**src/rtl/lcd_bus_responder_if.sv**
```systemverilog
// LCD parallel bus between an HD44780-style controller (master) and the LCD (slave).
interface lcd_bus_responder_if;
  logic       LCD_EN;
  logic       LCD_RW;
  logic       LCD_RS;
  logic [7:0] LCD_DATA_IN;
  logic [7:0] lcd_data_out;
  logic       lcd_data_oe;

  modport master (
    output LCD_EN, LCD_RW, LCD_RS, LCD_DATA_IN,
    input  lcd_data_out, lcd_data_oe
  );

  modport slave (
    input  LCD_EN, LCD_RW, LCD_RS, LCD_DATA_IN,
    output lcd_data_out, lcd_data_oe
  );
endinterface

```
**src/rtl/lcd_bus_responder.sv**
```systemverilog
// Cycle-accurate HD44780-style LCD responder: decodes bus writes, holds a 2x16
// character buffer, answers status/data reads and models busy timing.
module lcd_bus_responder #(
  parameter int BUSY_CYCLES  = 2000,
  parameter int CLEAR_CYCLES = 76500
) (
  input  logic                clk,
  input  logic                rst,
  lcd_bus_responder_if.slave  bus,
  input  logic [4:0]          rd_addr,
  output logic [7:0]          rd_char,
  output logic                busy,
  output logic [6:0]          addr_counter,
  output logic                display_on,
  output logic [1:0]          func_8bit_2line,
  output logic                violation
);

  localparam logic [16:0] BUSY_T  = 17'(BUSY_CYCLES);
  localparam logic [16:0] CLEAR_T = 17'(CLEAR_CYCLES);

  typedef enum logic [1:0] {S_IDLE, S_FILL, S_EXEC} state_t;

  state_t      state;
  logic [16:0] timer;
  logic [4:0]  fill_idx;
  logic        from_rst;
  logic [6:0]  ac;
  logic        id;
  logic [7:0]  mem [32];

  logic       en_q, rw_q, rs_q;
  logic [7:0] data_q;
  logic       wr_strobe, rd_fall, rd_active;
  logic       mem_we;
  logic [4:0] mem_waddr;
  logic [7:0] mem_wdata;
  logic [7:0] ac_byte;

  // Only the visible 2x16 window is stored: 0x00-0x0F and 0x40-0x4F share ac[5:4]==0.
  function automatic logic ac_mapped(input logic [6:0] a);
    return (a[5:4] == 2'b00);
  endfunction

  function automatic logic [6:0] ac_step(input logic [6:0] a, input logic inc);
    if (inc) begin
      if (a == 7'h27)      return 7'h40;
      else if (a == 7'h67) return 7'h00;
      else if ((a < 7'h27) || ((a >= 7'h40) && (a < 7'h67))) return a + 7'd1;
      else                 return 7'h00;
    end else begin
      if (a == 7'h40)      return 7'h27;
      else if (a == 7'h00) return 7'h67;
      else                 return a - 7'd1;
    end
  endfunction

  assign wr_strobe = en_q & ~bus.LCD_EN & ~rw_q;
  assign rd_fall   = en_q & ~bus.LCD_EN & rw_q & rs_q;
  assign rd_active = bus.LCD_EN & bus.LCD_RW;
  assign ac_byte   = ac_mapped(ac) ? mem[{ac[6], ac[3:0]}] : 8'h20;
  assign addr_counter = ac;

  // Bus sample stage
  always_ff @(posedge clk) begin
    data_q <= bus.LCD_DATA_IN;
    if (rst) begin
      en_q <= 1'b0;
      rw_q <= 1'b0;
      rs_q <= 1'b0;
    end else begin
      en_q <= bus.LCD_EN;
      rw_q <= bus.LCD_RW;
      rs_q <= bus.LCD_RS;
    end
  end

  always_comb begin
    mem_we    = 1'b0;
    mem_waddr = fill_idx;
    mem_wdata = 8'h20;
    if (state == S_FILL) begin
      mem_we = 1'b1;
    end else if ((state == S_IDLE) && wr_strobe && rs_q && ac_mapped(ac)) begin
      mem_we    = 1'b1;
      mem_waddr = {ac[6], ac[3:0]};
      mem_wdata = data_q;
    end
  end

  always_ff @(posedge clk) begin
    if (mem_we) mem[mem_waddr] <= mem_wdata;
  end

  // Command execute / busy stage
  always_ff @(posedge clk) begin
    if (rst) begin
      state           <= S_FILL;
      busy            <= 1'b1;
      fill_idx        <= 5'd0;
      from_rst        <= 1'b1;
      timer           <= 17'd0;
      ac              <= 7'h00;
      id              <= 1'b1;
      display_on      <= 1'b0;
      func_8bit_2line <= 2'b00;
      violation       <= 1'b0;
    end else begin
      if (rd_fall) ac <= ac_step(ac, id);
      if (wr_strobe && busy) violation <= 1'b1;
      case (state)
        S_IDLE: begin
          if (wr_strobe) begin
            busy  <= 1'b1;
            state <= S_EXEC;
            timer <= BUSY_T;
            if (rs_q) begin
              ac <= ac_step(ac, id);
            end else begin
              casez (data_q)
                8'b1???????: ac <= data_q[6:0];
                8'b001?????: func_8bit_2line <= data_q[4:3];
                8'b00001???: display_on <= data_q[2];
                8'b000001??: id <= data_q[1];
                8'b0000001?: begin
                  ac    <= 7'h00;
                  timer <= CLEAR_T;
                end
                8'b00000001: begin
                  state    <= S_FILL;
                  fill_idx <= 5'd0;
                  from_rst <= 1'b0;
                end
                default: ;
              endcase
            end
          end
        end
        S_FILL: begin
          fill_idx <= fill_idx + 5'd1;
          if (fill_idx == 5'd31) begin
            ac <= 7'h00;
            id <= 1'b1;
            // The power-on fill skips the long clear wait.
            if (from_rst) begin
              state <= S_IDLE;
              busy  <= 1'b0;
            end else begin
              state <= S_EXEC;
              timer <= CLEAR_T;
            end
          end
        end
        S_EXEC: begin
          if (timer <= 17'd1) begin
            state <= S_IDLE;
            busy  <= 1'b0;
          end else begin
            timer <= timer - 17'd1;
          end
        end
        default: begin
          state    <= S_FILL;
          busy     <= 1'b1;
          fill_idx <= 5'd0;
        end
      endcase
    end
  end

  // Read-back output stage
  always_ff @(posedge clk) begin
    if (rst) begin
      bus.lcd_data_out <= 8'h00;
      bus.lcd_data_oe  <= 1'b0;
      rd_char          <= 8'h00;
    end else begin
      bus.lcd_data_oe <= rd_active;
      if (!rd_active)      bus.lcd_data_out <= 8'h00;
      else if (bus.LCD_RS) bus.lcd_data_out <= ac_byte;
      else                 bus.lcd_data_out <= {busy, ac};
      rd_char <= mem[rd_addr];
    end
  end

endmodule

```
**src/flat_wrapper.sv**
```systemverilog
// flat-port wrapper written by rule: the top's interface ports become plain ports
module lcd_bus_responder_flat 
#(
  parameter int BUSY_CYCLES  = 2000,
  parameter int CLEAR_CYCLES = 76500
)
  (clk, rst, rd_addr, rd_char, busy, addr_counter, display_on, func_8bit_2line, violation, bus_LCD_EN, bus_LCD_RW, bus_LCD_RS, bus_LCD_DATA_IN, bus_lcd_data_out, bus_lcd_data_oe);
  lcd_bus_responder_if bus_i ();
  input  logic clk;
  input  logic rst;
  input  logic [4:0] rd_addr;
  output logic [7:0] rd_char;
  output logic busy;
  output logic [6:0] addr_counter;
  output logic display_on;
  output logic [1:0] func_8bit_2line;
  output logic violation;
  input wire logic [$bits(bus_i.LCD_EN)-1:0] bus_LCD_EN;
  input wire logic [$bits(bus_i.LCD_RW)-1:0] bus_LCD_RW;
  input wire logic [$bits(bus_i.LCD_RS)-1:0] bus_LCD_RS;
  input wire logic [$bits(bus_i.LCD_DATA_IN)-1:0] bus_LCD_DATA_IN;
  output wire logic [$bits(bus_i.lcd_data_out)-1:0] bus_lcd_data_out;
  output wire logic [$bits(bus_i.lcd_data_oe)-1:0] bus_lcd_data_oe;
  assign bus_i.LCD_EN = bus_LCD_EN;
  assign bus_i.LCD_RW = bus_LCD_RW;
  assign bus_i.LCD_RS = bus_LCD_RS;
  assign bus_i.LCD_DATA_IN = bus_LCD_DATA_IN;
  assign bus_lcd_data_out = bus_i.lcd_data_out;
  assign bus_lcd_data_oe = bus_i.lcd_data_oe;
  lcd_bus_responder #(.BUSY_CYCLES(BUSY_CYCLES), .CLEAR_CYCLES(CLEAR_CYCLES)) u_core (.clk(clk), .rst(rst), .bus(bus_i), .rd_addr(rd_addr), .rd_char(rd_char), .busy(busy), .addr_counter(addr_counter), .display_on(display_on), .func_8bit_2line(func_8bit_2line), .violation(violation));
endmodule
```
**config.mk**
```make
export PLATFORM = asap7
export DESIGN_NAME = lcd_bus_responder_flat
export DESIGN_NICKNAME = d
export VERILOG_FILES = /design/src/rtl/lcd_bus_responder_if.sv /design/src/rtl/lcd_bus_responder.sv /design/src/flat_wrapper.sv
export SDC_FILE = /design/constraint.sdc
export NUM_CORES = 1
export LEC_CHECK = 0
export ABC_AREA = 1
export BUFFER_PORTS_ARGS = -buffer_cell BUFx3_ASAP7_75t_R
export CORE_AREA = 1 1 30.7 23.5
export CORNER = BC
export DETAILED_ROUTE_END_ITERATION = 10
export DIE_AREA = 0 0 31.7 24.5
export PLACE_DENSITY = 0.68
export SYNTH_ARGS = -nofsm -noshare
export SYNTH_HDL_FRONTEND = slang
export SYNTH_SLANG_ARGS = --single-unit
```
**constraint.sdc**
```tcl
# times in ps, capacitances in fF
create_clock -name clk -period 745 [get_ports clk]
set_input_delay 186.25 -clock clk [delete_from_list [all_inputs] [get_ports clk]]
set_output_delay 186.25 -clock clk [all_outputs]
set_load 0.5 [all_outputs]
```
==> flow_summary.toml, run 1 <==
[sta]
fin_setup_tns_ps = 0
max_freq_mhz = 1893
rsz0062_at_grt = "no"
clock_skew_ps = 7.134
setup_viol = 0
hold_viol = 0
tightest_slew_ps = 254.3
finalCriticalPeriod_ps = 528.2
relSlewSlack_pct = 20.52
finalCritPeriodShare_pct = 70.89
slew_viol_final = 0
fin_ws_ps = 216.8
worst_hold_slack_ps = 42.19

[yosys]
synth_nets = 2809
synth_cell_types = 33
synth-seq-cells = 322
synth_comb_area_leader = "compound AO/OA/AOI/OAI gates"
synth.avg_cell_area_um2 = 0.1174
synth_most_common_cell = "AO21x1"
synthTopCellsByCount = "554 x AO21x1, 348 x NAND2x1, 334 x INVx1, 322 x DFFHQNx1, 314 x OAI21x1"
synth_cells = 2791
yosys.area.top_type = "DFFHQNx1"
synth_xor_area_share_pct = 0.3916
syn_area_um2 = 327.6
synthSimpleGateAreaFrac_pct = 27.24
synth_compound_area_share_pct = 33.15
yosys-top-cells-area = "DFFHQNx1 29%, AO21x1 15%, NAND3x1 13%"
async_flop_share_pct = 0
seq_area_frac_synth_pct = 28.66
synthAdderAreaFrac_pct = 0
yosysTopAreaCellShare_pct = 28.66
yosys_warnings = 1
synth_flop_cell = "DFFHQNx1"

[finish]
diodes = 0
final_util_pct = 49.62
fillers = 3266
nets = 2660
fin_cells = 2860
syn2layout_area_growth_pct = 0.6318
drive_above_1_share_pct = 9.653

[clocking]
cts_buffers = 18
path_clk_slew_ps = 16
htree_levels = 1
cts.root.buffer_cell = "BUFx8"
tritoncts = "built"
cts_resized = 0
cts_setup_buffers = 0
clock_path_buffers = 3
cts.hold.buffers_added = 0
cts.sinks = 322
clock_latency_ps = 71

[grt]
grt_pass1_wl_um = 12490
grt_max_degree = 89
grt_pass1_vias = 21830
track_usage_pct = 12.82
overflow = 0

[floorplan]
die_h_um = 24.50
rows = 83
initial_core_util_pct = 49.31
die_w_um = 31.70
pin_count = 47
design.die.area_um2 = 776.7
core_area_um2 = 664.4

[critical_path]
crit_end = "u_core.mem[10][4]$_DFFE_PP_"
crit_fanout = 40
r2r_setup_slack_ps = 236
crit_slowest_cell = "INVx2"
required_ps = 799
cpMostUsedCell = "NOR2x1"
criticalPathCategory = "in -> reg"
r2r_start = "u_core.state[1]$_SDFFE_PP0P_"
worstPathArrival_ps = 582
critPathLaunchType = "primary input"
critPathLaunch = "bus_LCD_EN"
path_cells = "BUFx3 -> NOR2x1 -> AND2x2 -> NAND3x2 -> NOR2x1 -> OAI22x1 -> NOR2x2 -> INVx2 -> OAI21x1 -> NAND2x1"
reg2regPathDepth = 9
path_delay_family = "simple AND/OR/NAND/NOR gates"
reg2reg_to = "u_core.mem[10][4]$_DFFE_PP_"
cp.depth = 10
cp-end-kind = "flop"
critPathBufInv = 2
max_stage_delay_ps = 120

[placed_design]
hpwl_um = 4965
dp.cells = 2830
port_buffers = 46
place_congestion = 0.5711
pre_cts_slack_ps = 158.6

[power_and_ir_drop]
max-vdd-ir-drop_v = 0.002650
p_per_area_nw_per_um2 = 4299
leakage_nw = 209.0

[routing]
ant_nets = 0
vias = 24540
first_pass_iters = 4
avgViaCountPerCell = 8.582
wl_per_cell_um = 2.946
wl_um = 8426
post-route-drc-count = 0
drt-initial-drc-count = 495

[run]
max-cap-violations = 0

[run_status]
status = "finished, final reports clean"

[hold_path]
min_path_type = "reg -> reg"
holdPathStages = 1
-- cell families (layout without fill, tap and decap cells) --
group | after synthesis | in the layout
AO/OA/AOI/OAI | 1074 | 1074
AND/OR/NAND/NOR | 790 | 790
buffers and inverters | 597 | 458
flip-flops | 322 | 322
XOR/XNOR | 8 | 8
-- layout make-up --
| cell class | count | area [µm²] | area share [%] |
|---|---|---|---|
| well taps | 208 | 6.065 | 1.840 |
| inverters | 343 | 15.21 | 4.613 |
| repair buffers | 85 | 7.961 | 2.415 |
| multi-input cells | 1872 | 199.1 | 60.40 |
| clock inverters | 3 | 0.2187 | 0.06634 |
| flip-flops and latches | 322 | 93.94 | 28.49 |
| clock buffers | 27 | 7.173 | 2.176 |
-- power by group --
part           leakage (nW)  internal, W  switching, W
clock                  7.22     0.000271      0.000244
sequential             51.8     0.000683     0.0000149
combinational           150    0.0000702      0.000134
total                   209      0.00102      0.000393
-- layer usage --
metal / vias up / part of all wire [%] / routed length [µm] / track usage (%)
M6: 3 / 0 / 0 / 0
M2: 13600 / 37 / 3157 / 31.99
M7: - / 0.024 / 2 / 0
M5: 3 / 2.1 / 174 / 1.521
M1: 8918 / - / - / -
M4: 154 / 13 / 1072 / 2.489
M3: 1866 / 48 / 4019 / 26.04
-- how the worst min path moves through the flow --
stage | from | end | slack [ps]
after floorplan | u_core.fill_idx[2]$_SDFFE_PP0P_ | u_core.fill_idx[2]$_SDFFE_PP0P_ | 40
after global placement | u_core.fill_idx[2]$_SDFFE_PP0P_ | u_core.fill_idx[2]$_SDFFE_PP0P_ | 41
after detailed placement | u_core.fill_idx[2]$_SDFFE_PP0P_ | u_core.fill_idx[2]$_SDFFE_PP0P_ | 42
after CTS | u_core.fill_idx[2]$_SDFFE_PP0P_ | u_core.fill_idx[2]$_SDFFE_PP0P_ | 42
after global routing | u_core.fill_idx[2]$_SDFFE_PP0P_ | u_core.fill_idx[2]$_SDFFE_PP0P_ | 43
final | u_core.fill_idx[2]$_SDFFE_PP0P_ | u_core.fill_idx[2]$_SDFFE_PP0P_ | 42
-- state kept, by name (all words and copies together), names as in the netlist --
signal                   cells
u_core.display_on            1
u_core.rd_char               8
u_core.func_8bit_2line       2
u_core.state                 2
u_core.bus.lcd_data_oe       1
u_core.data_q                8
u_core.fill_idx              5
u_core.timer                17
u_core.from_rst              1
u_core.en_q                  1
u_core.rs_q                  1
u_core.bus.lcd_data_out      8
u_core.busy                  1
u_core.addr_counter          7
u_core.mem                 256
u_core.rw_q                  1
u_core.violation             1
u_core.id                    1
-- metrics by stage --
stage | area (µm²) | total power, W
6_report | 329.7 | 0.001417
4_1_cts | 329.7 | 0.001416
2_1_floorplan | 327.6 | 0.0008991
3_5_place_dp | 322.3 | 0.0009227
5_1_grt | 329.7 | 0.001441
3_3_place_gp | 322.3 | 0.0009209
-- cells in the final DEF (no fill, tap or decap), types with 3 or more instances in the layout --
cell and instances:
OR4x1 3, INVx3 4, OA211x2 3, AOI211x1 3, NAND2x1 348, OAI21x1 314
BUFx3 76, AO22x1 4, AND4x1 7, OA21x2 70, NOR2x1 68, NAND3x1 260
NOR3x1 8, DFFHQNx1 320, INVx2 12, BUFx8 3, XOR2x2 7, BUFx6f 9
INVx1 330, AND2x2 38, BUFx16f 16, AOI21x1 121, AO21x1 554, BUFx12 3
AND3x1 49
Note: power is estimated with default switching activity, not from simulation.
==> run 2, diff against run 1 <==
- clock period: 745 -> 530 ps (I/O delays scaled with it)
==> run 2 against run 1 <==
  * Final cell count is 0.94% higher
  * Sequential cell count stayed put
  * Largest power group unchanged
  * Combinational power is 42% higher
  * Sequential power is 41% higher
  * Critical path depth stayed put
  * Sequential share of layout area is 0.32 points lower
  * Register-to-register slack worse by 140 ps
==> flow_summary.toml, run 2 (synthesized netlist as in run 1, its figures left out) <==
[run_status]
status = "finished, final reports clean"

[sta]
relSlewSlack_pct = 34.39
clock_skew_ps = 8.724
slew_viol_final = 0
setup_viol = 0
max_freq_mhz = 2323
fin_setup_tns_ps = 0
rsz0062_at_grt = "no"
finalCritPeriodShare_pct = 81.24
hold_viol = 0
finalCriticalPeriod_ps = 430.6
tightest_slew_ps = 210.0

[clocking]
path_clk_slew_ps = 18
cts.hold.buffers_added = 0
cts_resized = 0
cts_setup_buffers = 0
cts.sinks = 322
tritoncts = "built"
htree_levels = 1
clock_path_buffers = 3
cts_buffers = 18
cts.root.buffer_cell = "BUFx8"
clock_latency_ps = 71

[finish]
largest_reg_flops = 256
max_flop_register = "u_core.mem"
final_cell_mix = "554 x AO21x1, 348 x NAND2x1, 330 x INVx1"
drive_above_1_share_pct = 10.56
fillers = 3386
syn2layout_area_growth_pct = 1.758
nets = 2685
reg_top3 = "u_core.mem: 256 flops, u_core.timer: 17 flops"
diodes = 0
final_util_pct = 50.18
layout_commonest_cell = "AO21x1"

[routing]
ant_nets = 0
wl_per_cell_um = 2.854
post-route-drc-count = 0
first_pass_iters = 6
drt-initial-drc-count = 481
wl_um = 8240
avgViaCountPerCell = 8.495
vias = 24530

[grt]
overflow = 0
grt_max_degree = 89
use_m2_pct = 31.45
grt_pass1_vias = 21840
grt_use_m4_pct = 2.256
track_usage_pct = 12.59
grt_util_m3_pct = 25.54
grt_busiest_layer = "M2"
grt_pass1_wl_um = 12320

[floorplan]
core_area_um2 = 664.4
die_w_um = 31.70
die_h_um = 24.50
initial_core_util_pct = 49.31
rows = 83
pin_count = 47
design.die.area_um2 = 776.7

[critical_path]
r2r_start = "u_core.state[1]$_SDFFE_PP0P_"
critPathLaunchType = "flop"
critPathBufInv = 2
path_cells = "NAND2x1 -> NOR2x1 -> NAND3x2 -> OAI21x1 -> INVx1 -> NOR2x1 -> NAND2x2 -> INVx2 -> NAND3x1 -> NAND2x1"
cp.depth = 10
required_ps = 595
r2r_setup_slack_ps = 99
reg2regPathDepth = 10
critPathLaunch = "u_core.state[1]$_SDFFE_PP0P_"
crit_slowest_cell = "DFFHQNx1"
path_delay_family = "simple AND/OR/NAND/NOR gates"
criticalPathCategory = "reg -> reg"
worstPathArrival_ps = 496
cp-end-kind = "flop"
reg2reg_to = "u_core.mem[12][2]$_DFFE_PP_"
max_stage_delay_ps = 73
crit_fanout = 32
crit_end = "u_core.mem[12][2]$_DFFE_PP_"

[placed_design]
port_buffers = 46
place_congestion = 0.5815
hpwl_um = 5045

[power_and_ir_drop]
max-vdd-ir-drop_v = 0.003009
leakage_nw = 213.8
p_per_area_nw_per_um2 = 6104

[run]
max-cap-violations = 0

[hold_path]
min_path_type = "reg -> reg"
run 2: per-layer routing:
layer	up-vias	wire (µm)
M7	-	0
M6	0	0
M5	0	166
M4	131	1051
M3	1843	3954
M2	13580	3066
M1	8970	-
run 2: power by group:
part           total, W  internal (W)  switching [W]
Combinational  0.000291      0.000103       0.000188
Sequential     0.000981      0.000960      0.0000210
Clock          0.000763      0.000416       0.000346
run 2: through the flow:
step	instances	setup WS, ps	power (W)	hold slack (ps)	cell area (µm²)
finish	2887	99.43	0.002035	41.10	333.4
global route	2887	89.78	0.002069	42.52	333.4
CTS	2887	118.9	0.002034	41.36	333.4
detailed placement	2855	70.94	0.001300	41.12	325.3
global placement	2855	75.64	0.001298	40.79	325.3
floorplan	2791	185.4	0.001264	39.78	327.6
run 2: cell type report:
| type | count | area, µm² | area share [%] |
|---|---|---|---|
| Clock buffer | 28 | 7.727 | 2.318 |
| Clock inverter | 4 | 0.3499 | 0.1050 |
| Inverter | 343 | 15.21 | 4.562 |
| Multi-Input combinational cell | 1872 | 199.1 | 59.73 |
| Sequential cell | 322 | 93.94 | 28.18 |
| Tap cell | 208 | 6.065 | 1.819 |
| Timing Repair Buffer | 110 | 10.96 | 3.289 |
run 2: worst min path at each step:
| stage | start | slack, ps | end | cells after the start |
|---|---|---|---|---|
| 6_report | u_core.fill_idx[2]$_SDFFE_PP0P_ | 41 | u_core.fill_idx[2]$_SDFFE_PP0P_ | 1 |
| 5_1_grt | u_core.fill_idx[2]$_SDFFE_PP0P_ | 43 | u_core.fill_idx[2]$_SDFFE_PP0P_ | 1 |
| 3_3_place_gp | u_core.fill_idx[2]$_SDFFE_PP0P_ | 41 | u_core.fill_idx[2]$_SDFFE_PP0P_ | 1 |
| 3_5_place_dp | u_core.fill_idx[2]$_SDFFE_PP0P_ | 41 | u_core.fill_idx[2]$_SDFFE_PP0P_ | 1 |
| 4_1_cts | u_core.fill_idx[2]$_SDFFE_PP0P_ | 41 | u_core.fill_idx[2]$_SDFFE_PP0P_ | 1 |
| 2_1_floorplan | u_core.fill_idx[2]$_SDFFE_PP0P_ | 40 | u_core.fill_idx[2]$_SDFFE_PP0P_ | 1 |
